<file path="src/rtl/pes_seq_det_param.sv">
// Runtime-programmable serial sequence detector with valid-qualified input,
// selectable overlap and a saturating match counter.
module pes_seq_det_param #(
    parameter int unsigned           MAX_LEN = 8,
    parameter logic [MAX_LEN-1:0]    DEF_PAT = MAX_LEN'(8'h0B),
    parameter int unsigned           DEF_LEN = 4,
    parameter int unsigned           CNT_W   = 8
) (
    input  logic                              clock,
    input  logic                              reset,
    input  logic                              sequence_in,
    input  logic                              in_valid,
    input  logic                              cfg_load,
    input  logic [MAX_LEN-1:0]                cfg_pattern,
    input  logic [$clog2(MAX_LEN+1)-1:0]      cfg_len,
    input  logic                              cfg_overlap,
    input  logic                              count_clr,
    output logic                              detector_out,
    output logic [CNT_W-1:0]                  match_count,
    output logic                              count_sat,
    output logic                              cfg_err
);

    localparam int unsigned LEN_W = $clog2(MAX_LEN + 1);

    typedef enum logic {
        ST_FILL  = 1'b0,
        ST_ARMED = 1'b1
    } state_t;

    state_t               r_state;
    state_t               w_state_nxt;
    logic [MAX_LEN-1:0]   r_pattern;
    logic [LEN_W-1:0]     r_len;
    logic                 r_overlap;
    logic [MAX_LEN-1:0]   r_hist;
    logic [LEN_W-1:0]     r_fill;

    logic [MAX_LEN-1:0]   w_hist_nxt;
    logic [LEN_W-1:0]     w_fill_nxt;
    logic [LEN_W-1:0]     w_len_nxt;
    logic                 w_len_ok;
    logic                 w_cfg_take;
    logic                 w_accept;
    logic [MAX_LEN-1:0]   w_hist_sh;
    logic [MAX_LEN-1:0]   w_mask;
    logic                 w_last;
    logic                 w_match;

    logic                 w_det_nxt;
    logic [CNT_W-1:0]     w_cnt_nxt;
    logic                 w_sat_nxt;
    logic                 w_err_nxt;

    // A legal configuration pre-empts any bit arriving in the same cycle.
    assign w_len_ok   = (cfg_len != '0) && (32'(cfg_len) <= MAX_LEN);
    assign w_cfg_take = cfg_load & w_len_ok;
    assign w_accept   = in_valid & ~w_cfg_take;
    assign w_hist_sh  = MAX_LEN'({r_hist, sequence_in});
    assign w_mask     = {MAX_LEN{1'b1}} >> (LEN_W'(MAX_LEN) - r_len);
    assign w_last     = (r_state == ST_ARMED) || ((r_fill + LEN_W'(1)) == r_len);
    assign w_match    = w_accept & w_last & (((w_hist_sh ^ r_pattern) & w_mask) == '0);
    assign w_len_nxt  = w_cfg_take ? cfg_len : r_len;

    // State register: FSM state, history, fill and live configuration.
    always_ff @(posedge clock or negedge reset) begin
        if (!reset) begin
            r_state   <= ST_FILL;
            r_pattern <= DEF_PAT;
            r_len     <= LEN_W'(DEF_LEN);
            r_overlap <= 1'b1;
            r_hist    <= '0;
            r_fill    <= '0;
        end else begin
            r_state <= w_state_nxt;
            r_hist  <= w_hist_nxt;
            r_fill  <= w_fill_nxt;
            if (w_cfg_take) begin
                r_pattern <= cfg_pattern;
                r_len     <= cfg_len;
                r_overlap <= cfg_overlap;
            end
        end
    end

    // Next-state: shift history, advance fill; non-overlap restarts after a hit.
    always_comb begin
        w_hist_nxt  = r_hist;
        w_fill_nxt  = r_fill;
        w_state_nxt = r_state;
        if (w_cfg_take) begin
            w_hist_nxt = '0;
            w_fill_nxt = '0;
        end else if (w_accept) begin
            w_hist_nxt = w_hist_sh;
            if (w_match && !r_overlap) begin
                w_fill_nxt = '0;
            end else if (r_state == ST_ARMED) begin
                w_fill_nxt = r_len;
            end else begin
                w_fill_nxt = r_fill + LEN_W'(1);
            end
        end
        w_state_nxt = (w_fill_nxt == w_len_nxt) ? ST_ARMED : ST_FILL;
    end

    // Output decode; clear beats a simultaneous match.
    always_comb begin
        w_det_nxt = w_match;
        w_err_nxt = cfg_load & ~w_len_ok;
        w_cnt_nxt = match_count;
        if (count_clr) begin
            w_cnt_nxt = '0;
        end else if (w_match && !(&match_count)) begin
            w_cnt_nxt = match_count + CNT_W'(1);
        end
        w_sat_nxt = &w_cnt_nxt;
    end

    always_ff @(posedge clock or negedge reset) begin
        if (!reset) begin
            detector_out <= 1'b0;
            match_count  <= '0;
            count_sat    <= 1'b0;
            cfg_err      <= 1'b0;
        end else begin
            detector_out <= w_det_nxt;
            match_count  <= w_cnt_nxt;
            count_sat    <= w_sat_nxt;
            cfg_err      <= w_err_nxt;
        end
    end

endmodule

</file>
<file path="config.mk">
export PLATFORM = ihp-sg13g2
export DESIGN_NAME = pes_seq_det_param
export DESIGN_NICKNAME = d
export VERILOG_FILES = /design/src/rtl/pes_seq_det_param.sv
export SDC_FILE = /design/constraint.sdc
export NUM_CORES = 1
export LEC_CHECK = 0
export BUFFER_PORTS_ARGS = -buffer_cell sg13g2_buf_2
export CELL_PAD_IN_SITES_DETAIL_PLACEMENT = 0
export CELL_PAD_IN_SITES_GLOBAL_PLACEMENT = 2
export CORE_ASPECT_RATIO = 0.7
export CORE_MARGIN = 22
export CORE_UTILIZATION = 41
export DETAILED_ROUTE_END_ITERATION = 8
export PLACE_DENSITY_LB_ADDON = 0.15
export SLEW_MARGIN = 10
export SYNTH_ARGS = -nofsm -noshare
export SYNTH_HDL_FRONTEND = slang
export SYNTH_SLANG_ARGS = --single-unit
</file>
<file path="constraint.sdc">
create_clock -name clock -period 4.5 [get_ports clock]
set_clock_uncertainty 0.1 [all_clocks]
set_input_delay 0 -clock clock [delete_from_list [all_inputs] [get_ports clock]]
set_output_delay 0 -clock clock [all_outputs]
set_load 0.005 [all_outputs]
</file>
Word level (Yosys, flattened, before mapping)

Index checks and enable logic that the tools add are counted.

Output and inout bits: 11
Word-level logic and storage cells: 47
Register bits: 36
Bits of input ports: 19

Multiplexer cells: 10
Equal/unequal tests: 2
Add/subtract/negate cells: 3
Bitwise operators: 9
Magnitude comparators: 1
Reduce and logical (&&, ||, !) cells: 11
Shifts and indexed selects: 1

Operators with widths:

| operator                                                           | count |
|---|---|
| 4-bit two-way mux                                                  | 5 |
| 8-bit two-way mux                                                  | 2 |
| 8-bit AND reduction                                                | 2 |
| 7-bit two-way mux                                                  | 2 |
| 8-bit by 1-bit adder with 8-bit output (second input constant)     | 1 |
| 8-bit bitwise AND                                                  | 1 |
| 4-bit equality test                                                | 2 |
| 8-bit logical NOT                                                  | 1 |
| 8-bit by 4-bit >> shifter with 8-bit output (first input constant) | 1 |
| 8-bit XOR                                                          | 1 |
| 1-bit bitwise AND                                                  | 5 |
| 4-bit by 1-bit adder with 4-bit output (second input constant)     | 1 |
| 4-bit less-or-equal comparator (second input constant)             | 1 |
| 4-bit nonzero test                                                 | 1 |
| 4-bit subtractor (first input constant)                            | 1 |
| 1-bit logical AND                                                  | 3 |
| 1-bit logical NOT                                                  | 2 |
| 1-bit NOT                                                          | 2 |
| 2-bit nonzero test                                                 | 1 |
| 1-bit logical OR                                                   | 1 |
| 1-bit two-way mux                                                  | 1 |

Logic depth before layout (Yosys ltp)

Gate-level depths: netlist of run 1.

Word-level depth: 13
Gate-level depth with buffers: 10
Mapped depth without buffers: 8

Worst setup path after synthesis of run 1

Ideal clock, no wire load.

Path kind: register to register
Start point: register r_len[0]
End point: register count_sat
Required time: 4.280 ns
Stages on the path, launching flop included: 10
Slack: 2.918 ns
Library setup time: 0.120 ns
Path buffers: 1
Data arrival time: 1.362 ns
Clock period less this slack: 1.582 ns
Path through: dfrbpq_1 -> xor2_1 -> a21o_1 -> nand4_1 -> o21ai_1 -> nand4_1 -> buf_4 -> or3_1 -> a21oi_2 -> and4_1

Longest elaborated chain between the ends: 9
Elaborated cells between the ends (all ways): 12
Classes of those cells: 1 x add/sub; 1 x eq/ne; 1 x shift; 2 x mux; 3 x bitwise; 4 x reduce/logical

RTL lines:

| what                                        | line | RTL |
|---|---|---|
| start, declared                             | 34   | `logic [LEN_W-1:0] r_len;` |
| start signal, assigned                      | 70   | `r_len <= LEN_W'(DEF_LEN);` |
| start signal, assigned                      | 80   | `r_len <= cfg_len;` |
| 4-bit subtractor                            | 60   | `assign w_mask = {MAX_LEN{1'b1}} >> (LEN_W'(MAX_LEN) - r_len);` |
| 8-bit by 4-bit >> shifter with 8-bit output | 60   |  |
| 8-bit bitwise AND                           | 62   | `assign w_match = w_accept & w_last & (((w_hist_sh ^ r_pattern) & w_mask) == '0);` |
| 8-bit logical NOT                           | 62   |  |
| 1-bit bitwise AND (*)                       | 62   |  |
| 1-bit logical AND (*)                       | 114  | `end else if (w_match && !(&match_count)) begin` |
| 8-bit two-way mux (*)                       | 114  |  |
| 8-bit two-way mux (*)                       | 112  | `if (count_clr) begin` |
| net w_cnt_nxt[4]                            | 51   | `logic [CNT_W-1:0] w_cnt_nxt;` |
| 8-bit AND reduction (*)                     | 117  | `w_sat_nxt = &w_cnt_nxt;` |
| net w_sat_nxt                               | 52   | `logic w_sat_nxt;` |
| end signal, assigned                        | 129  | `count_sat <= w_sat_nxt;` |
| end, declared                               | 20   | `output logic count_sat,` |

The timed path passes the listed nets; every way through them passes the cells marked *.
A chain may end at the register's enable or synchronous reset.

Worst setup path after layout of run 1

Start point: input port cfg_len[2]
End point: register count_sat

Longest elaborated chain between the ends: 11
Elaborated cells between the ends (all ways): 12
Classes of those cells: 1 x order compare; 2 x mux; 5 x bitwise; 4 x reduce/logical

RTL lines:

| what                                                                        | line | RTL |
|---|---|---|
| start, declared                                                             | 15   | `input logic [$clog2(MAX_LEN+1)-1:0] cfg_len,` |
| 4-bit less-or-equal comparator / 4-bit nonzero test (equally long branches) | 56   | `assign w_len_ok = (cfg_len != '0) && (32'(cfg_len) <= MAX_LEN);` |
| 1-bit logical AND (*)                                                       | 56   |  |
| 1-bit bitwise AND (*)                                                       | 57   | `assign w_cfg_take = cfg_load & w_len_ok;` |
| 1-bit NOT (*)                                                               | 58   | `assign w_accept = in_valid & ~w_cfg_take;` |
| 1-bit bitwise AND (*)                                                       | 58   |  |
| 1-bit bitwise AND (*) (2 in series)                                         | 62   |  |
| 1-bit logical AND (*)                                                       | 114  |  |
| 8-bit two-way mux (*)                                                       | 114  |  |
| 8-bit two-way mux (*)                                                       | 112  |  |
| net w_cnt_nxt[4]                                                            | 51   |  |
| 8-bit AND reduction (*)                                                     | 117  |  |
| net w_sat_nxt                                                               | 52   |  |

Marks and branches as above.

==> results of run 1 <==
==> layout by cell type (no fill, tap or decap), drive strengths merged, types with 10 or more instances in the layout <==
| cell | instances |
|---|---|
| dlygate4sd3 | 20 |
| nor3 | 14 |
| a21oi | 18 |
| nor2 | 24 |
| buf | 49 |
| inv | 15 |
| nand2 | 16 |
| mux2 | 11 |
| dfrbpq | 36 |
| and2 | 10 |
| xnor2 | 12 |
| o21ai | 14 |
==> worst register-to-register path: cells and delay by family, from the launching register on <==
family | cells | stage delay [ns]
XOR/XNOR | 1 | 0.17
flip-flops | 1 | 0.26
AND/OR/NAND/NOR | 4 | 0.97
AO/OA/AOI/OAI | 3 | 0.43
==> state kept, by name (all words and copies together) (netlist names) <==
register / count
r_len: 4
r_fill: 4
match_count: 8
cfg_err: 1
r_pattern: 8
r_hist: 7
detector_out: 1
r_overlap: 1
count_sat: 1
r_state: 1
==> area by class of cell <==
| type | count | area (µm²) | share of cell area, % |
|---|---|---|---|
| sequential | 36 | 1760 | 40.0 |
| timing repair buffer | 60 | 670 | 15.2 |
| clock buffer | 9 | 131 | 2.96 |
| inverter | 11 | 59.9 | 1.36 |
| clock inverter | 4 | 21.8 | 0.494 |
| multi-input combinational | 168 | 1760 | 40.0 |
==> routing by layer <==
metal,GRT usage (%),vias to the layer above,wire (µm)
Metal2,12.0,750,3640
Metal5,0,-,0
Metal4,0,0,77
Metal3,9.31,16,3340
Metal1,-,932,-
==> per-stage QoR <==
stage / setup slack, ns / instances
after floorplan: 2.92 / 222
after global placement: 2.54 / 255
after detailed placement: 2.50 / 255
after CTS: 2.47 / 288
after global routing: 2.34 / 288
final: 2.42 / 288
==> kinds of logic after synthesis <==
logic type,Yosys count
buf+inv,18
compound gates,40
mux,11
flops,36
simple gates,98
xor+xnor,19
==> synthesized netlist by cell type <==
| library cell | n |
|---|---|
| nand2b_1 | 4 |
| buf_16 | 1 |
| nor2_1 | 24 |
| and4_1 | 3 |
| or2_2 | 1 |
| and3_1 | 3 |
| nand2_1 | 16 |
| dfrbpq_1 | 36 |
| nand3b_1 | 1 |
| o21ai_1 | 14 |
| mux2_1 | 10 |
| a21oi_2 | 1 |
| nor3_1 | 14 |
| xor2_1 | 7 |
| a21o_1 | 4 |
| or3_1 | 3 |
| nor4_2 | 1 |
| nor4_1 | 2 |
| buf_2 | 1 |
| a22oi_1 | 1 |
| or2_1 | 4 |
| inv_1 | 11 |
| buf_1 | 3 |
| xnor2_1 | 12 |
| a21oi_1 | 17 |
| nand3_1 | 6 |
| mux2_2 | 1 |
| nor2b_1 | 1 |
| nand4_1 | 5 |
| a221oi_1 | 3 |
| and2_1 | 10 |
| buf_4 | 2 |
==> how the worst max path moves through the flow <==
stage / start / endpoint / slack (ns)
after floorplan: r_len[0] / count_sat / 2.92
after global placement: r_len[0] / count_sat / 2.54
after detailed placement: r_len[0] / count_sat / 2.50
after CTS: cfg_len[2] / count_sat / 2.47
after global routing: cfg_len[2] / r_state / 2.34
final: cfg_len[2] / count_sat / 2.42
==> report_power, final <==
group / internal [mW] / total, mW / switching [mW]
sequential: 0.485 / 0.518 / 0.0334
clock: 0.0759 / 0.154 / 0.0776
combinational: 0.0893 / 0.184 / 0.0948
total: 0.650 / 0.856 / 0.206
==> timing repair <==
item / 4_1_cts / 5_1_grt
setup buffers: 0 / 0
hold buffers: 20 / 0
endpoints found under the hold margin: 31 / 0
==> flow_summary_export.csv, run 1 <==
group,metric,value,unit
worst_setup_path,end_kind,"flop",
floorplanning,rows,20,
cts,clkSinkCount,36,
synth,synth_top_area_share,47.8,%
outcome,status,"completed",
synth,synth_mux_area_share,5.45,%
synth,mapped_avg_cell_area,16.6,µm²
synth,synth_area,0.00369,mm²
placement,placement.cell_area,0.00393,mm²
timing,min_period,2.08,ns
power,p_total,0.856,mW
worst_setup_path,timing_worst_setup_path_type,"in -> reg",
floorplanning,floorplan.tapcells,0,
power,irDropWorstVdd,1.08,mV
synth,synth_comb_area_leader,"simple AND/OR/NAND/NOR gates",
synth,post_synth_main_area_contributors,"dfrbpq_1, mux2_1, nor2_1, xnor2_1, a21oi_1",
synth,synth.net_count,241,
synth,syn_inst_count,222,
global_routing,largest_net_degree_at_the_start_of_global_routing,9,
power,power-per-cell-area,194,mW/mm²
placement,number_of_buffers_inserted_by_port_buffering,29,
layout,flow.area_growth_from_synthesis,19.4,%
floorplanning,die_area,0.0194,mm²
worst_setup_path,timing.critical_path.slowest_stage_cell,"nand4_1",
drt,antenna_violating_nets_post_route,0,
worst_setup_path,crit-reg2reg-launch,"r_len[0]",
synth,synth_top_area_cell,"dfrbpq_1",
cts,clkSlewWorstSetupHoldPaths,0.04,ns
layout,ratio_of_cells_with_drive_above_1_in_the_final_layout,14.6,%
placement,place_congestion,0.483,
cts,tritoncts_buffer_count,9,
drt,route.detailed.drc,0,
layout,fin_nets,305,
hold_path,worstHoldPathCells,3,
floorplanning,initial_utilization,43.1,%
drt,detailed_route_via_count,1698,
synth,synth-compound-area-share,10.9,%
hold_path,worst_hold_start,"cfg_pattern[1]",
floorplanning,die_height,123,µm
power,static-leakage-power,284,nW
layout,antenna-diode-count,0,
worst_setup_path,cp-start-kind,"primary input",
worst_setup_path,crit_path_max_incr_delay,0.40,ns
worst_setup_path,regToRegSetupSlack,2.47,ns
global_routing,wire_length_of_the_first_global_routing_pass,11200,µm
cts,clock_path_buffers,2,
synth,postSynthRegisterBits,36,
drt,routed_wire_length_per_instance,24.5,µm
worst_setup_path,critical_path_arrival,2.09,ns
floorplanning,die-width,157,µm
worst_setup_path,critPathTopFamily,"simple AND/OR/NAND/NOR gates",
hold_path,worstHoldEndpoint,"r_pattern[1]",
worst_setup_path,required_time_at_the_worst_slack_endpoint,4.51,ns
worst_setup_path,crit_path_cell_trace,"dlygate4sd3_1, buf_2, nor3_1, mux2_2, nor2_1, nand4_1, or3_1, a21oi_2, and4_1",
worst_setup_path,rr_endpoint,"count_sat",
synth,yosys.area_share.simple,24.0,%
drt,totalWireLength,7060,µm
synth,xor_xnor_cell_area_share_of_the_yosys_netlist,7.47,%
timing,whs,0.173,ns
timing,fin_crit_sh,46.3,%
layout,n_fill_cell,480,
timing,setup_tns,0,ns
timing,max_slew.worst_pin.slew,0.410,ns
timing,max_freq,480,MHz
job,cap_violations,0,
layout,final_cell_area,0.00441,mm²
cts,cts_tree,"built",
worst_setup_path,cp.depth,9,
floorplanning,core_region_area,0.00856,mm²
timing,timing.final.setup_violations,0,
cts,worst_skew_pair.late_latency,0.23,ns
timing,grt_setup_unrepaired,"false",
synth,netlist-cell-type-count,32,
drt,detail_route.iter0.violations,72,
global_routing,first_global_vias,1799,
timing,timing_hold_violations_final,0,
worst_setup_path,crit_path_max_fanout,8,
worst_setup_path,cp.buffers_inverters,2,
drt,drt_pass1_iterations,4,
global_routing,antenna_violations_before_repair,0,
timing,slew_viol_final,0,
floorplanning,i_o_pin_count,30,
cts,ctsRootBufferMaster,"buf_4",
synth,sequential_element_share_of_the_synthesized_area,47.8,%
timing,drv_fanout,0,
global_routing,grt-ovfl-total,0,
global_routing,grt_util_all_layers,5.27,%
hold_path,hp-class,"in -> reg",
drt,routed_via_density,5.90,
placement,place.detailed.hpwl,5260,µm
cts,htree_num_levels,3,
synth,ys.warnings.count,1,
timing,timing.max_slew.rel_slack,83.6,%
layout,fin_util,51.5,%
worst_setup_path,rr_worst_depth,8,
cts,postCtsResizedCells,0,
Power figures use the tool's default switching activity.
==> run 2, diff against run 1 <==
--- a/config.mk
+++ b/config.mk
@@ -10,7 +10,7 @@
 export CELL_PAD_IN_SITES_GLOBAL_PLACEMENT = 2
 export CORE_ASPECT_RATIO = 0.7
 export CORE_MARGIN = 22
-export CORE_UTILIZATION = 41
+export CORE_UTILIZATION = 38
 export DETAILED_ROUTE_END_ITERATION = 8
 export PLACE_DENSITY_LB_ADDON = 0.15
 export SLEW_MARGIN = 10
==> constraint.sdc (replaced) <==
create_clock -name clock -period 2 [get_ports clock]
set_clock_uncertainty 0.1 [all_clocks]
set_input_delay 0 -clock clock [delete_from_list [all_inputs] [get_ports clock]]
set_output_delay 0 -clock clock [all_outputs]
set_load 0.005 [all_outputs]
==> run 2 against run 1 <==
Compared with the run above:
- cell area up 0.49%
- critical path type unchanged
- sequential share of layout area fell by 0.16 points
- register-to-register slack worse by 2.3 ns
- power is 120% higher
- core utilization down 4.0 points
- global-route usage fell by 0.23 points
- highest routed layer unchanged
- sequential cell count is the same
==> flow_summary_export.csv, run 2 (same netlist as run 1, synthesis figures left out) <==
group,metric,value,unit
drt,drt_pass1_iterations,4,
worst_setup_path,critical_path_arrival,1.88,ns
drt,detailed_route_via_count,1725,
cts,cts_tree,"built",
worst_setup_path,required_time_at_the_worst_slack_endpoint,2.00,ns
timing,max_slew.worst_pin.slew,0.219,ns
global_routing,largest_net_degree_at_the_start_of_global_routing,9,
power,power.switching,0.460,mW
outcome,status,"completed",
timing,timing.final.setup_violations,0,
worst_setup_path,crit_path_max_fanout,8,
floorplanning,initial_utilization,39.6,%
power,irDropWorstVdd,5.76,mV
timing,drv_fanout,0,
floorplanning,die_area,0.0205,mm²
power,cellInternalPower,1.47,mW
layout,ratio_of_cells_with_drive_above_1_in_the_final_layout,14.7,%
layout,flow.area_growth_from_synthesis,20.0,%
power,gate_power_share,21.6,%
cts,clkSinkCount,36,
global_routing,first_global_vias,1871,
worst_setup_path,path_common_cell,"buf_1",
floorplanning,die_height,126,µm
cts,worst_skew_pair.late_latency,0.23,ns
power,clockPowerShare,17.8,%
power,power-per-cell-area,435,mW/mm²
drt,detail_route.iter0.violations,86,
hold_path,hp-class,"in -> reg",
job,cap_violations,0,
placement,place.detailed.hpwl,5340,µm
worst_setup_path,crit_path_max_incr_delay,0.36,ns
drt,metal4RoutedLength,56,µm
power,static-leakage-power,328,nW
drt,antenna_violating_nets_post_route,0,
floorplanning,core_region_area,0.00934,mm²
timing,timing.max_slew.rel_slack,91.3,%
cts,tritoncts_buffer_count,9,
power,seqPwrFrac,60.6,%
layout,layout_commonest_cell,"dfrbpq_1",
timing,whs,0.180,ns
placement,place_congestion,0.487,
cts,ctsRootBufferMaster,"buf_4",
power,sw_frac_of_total,23.9,%
worst_setup_path,critPathTopFamily,"simple AND/OR/NAND/NOR gates",
floorplanning,rows,21,
timing,grt_setup_unrepaired,"false",
drt,routed_via_density,5.91,
worst_setup_path,crit_path_cell_trace,"dlygate4sd3_1, buf_2, nor3_1, mux2_2, buf_1, nor2_1, nand4_1, buf_1, or3_1, a21oi_2, and4_1",
layout,fin_nets,309,
global_routing,antenna_violations_before_repair,0,
drt,routed_wire_length_per_instance,24.3,µm
worst_setup_path,end_kind,"flop",
worst_setup_path,timing.critical_path.slowest_stage_cell,"dlygate4sd3_1",
layout,layout.cells.most_common_list,"dfrbpq_1, buf_2, nor2_1, dlygate4sd3_1, a21oi_1",
floorplanning,i_o_pin_count,30,
worst_setup_path,cp-start-kind,"primary input",
cts,htree_num_levels,3,
timing,min_period,1.88,ns
floorplanning,floorplan.tapcells,0,
drt,route.detailed.drc,0,
timing,setup_tns,0,ns
floorplanning,die-width,162,µm
drt,totalWireLength,7100,µm
placement,number_of_buffers_inserted_by_port_buffering,29,
placement,place_inst,259,
timing,slew_viol_final,0,
cts,clock_path_buffers,2,
timing,fin_crit_sh,94.0,%
timing,timing_hold_violations_final,0,
layout,antenna-diode-count,0,
drt,wl_metal2,3560,µm
global_routing,wire_length_of_the_first_global_routing_pass,11500,µm
layout,stdcell_count,292,
cts,clkSlewWorstSetupHoldPaths,0.04,ns
global_routing,grt_util_all_layers,5.03,%
worst_setup_path,cp.buffers_inverters,4,
layout,largest_registers,"match_count x8, r_pattern x8, r_hist x7",
global_routing,grt-ovfl-total,0,
drt,route.metal3.wl,3480,µm
timing,max_freq,532,MHz
worst_setup_path,timing_worst_setup_path_type,"in -> reg",
[run 2: cell types whose count changed in the layout (fill, tap and decap cells not counted)]
cell | before | now
buf_1 | 11 | 16
dfrbpq_1 | 36 | 35
dfrbpq_2 | 0 | 1
dlygate4sd3_1 | 20 | 19
[run 2: cell type report]
class                   count  area [µm²]
repair buffers             64         689
clock inverters             4        21.8
inverters                  11        59.9
clock buffers               9         131
fillers                   570        4900
flip-flops and latches     36        1770
multi-input cells         168        1760
[run 2: through the flow]
stage               cell area [µm²]  setup WS, ns  power, mW  util [%]
floorplan                      3690         0.418       1.46         -
global route                   4430        0.0139       2.03      47.5
global placement               3960         0.242       1.58      42.4
CTS                            4420         0.147       1.93      47.4
finish                         4430         0.120       1.93      47.5
detailed placement             3960         0.178       1.56      42.4
[run 2: final timing paths]
check,startpoint,endpoint,slack (ns),cells past startpoint
setup / recovery,cfg_len[1],count_sat,0.12,11
hold / removal,cfg_pattern[1],r_pattern[1],0.18,3
setup reg to reg,r_len[1],count_sat,0.18,9
hold reg to reg,r_pattern[1],r_pattern[1],0.20,2
max in group asynchronous,reset,detector_out,1.03,4
min in group asynchronous,reset,r_pattern[0],0.27,2
[run 2: tightest hold or removal path: cells and delay by family]
family,cells,cell delay (ns)
buf+inv,2,0.41
compound gates,1,0.05
[run 2: per-layer routing]
metal / share of wire, % / vias up / track usage (%)
Metal5: 0 / - / 0
Metal1: - / 930 / -
Metal3: 49 / 16 / 8.86
Metal2: 50 / 779 / 11.6
Metal4: 0.79 / 0 / 0
[run 2: repair_timing]
item	in CTS	in global routing
setup buffers	0	1
gates resized for setup	0	1
hold buffers	19	0
hold endpoints to repair	29	0
endpoints found under the setup margin	0	1
[run 2: power groups by stage]
| stage | Clock (mW) | Combinational, mW | Sequential [mW] |
|---|---|---|---|
| global route | 0.386 | 0.468 | 1.18 |
| global placement | 0 | 0.398 | 1.18 |
| CTS | 0.356 | 0.413 | 1.17 |
| floorplan | 0 | 0.310 | 1.15 |
| finish | 0.343 | 0.416 | 1.17 |
| detailed placement | 0 | 0.387 | 1.18 |
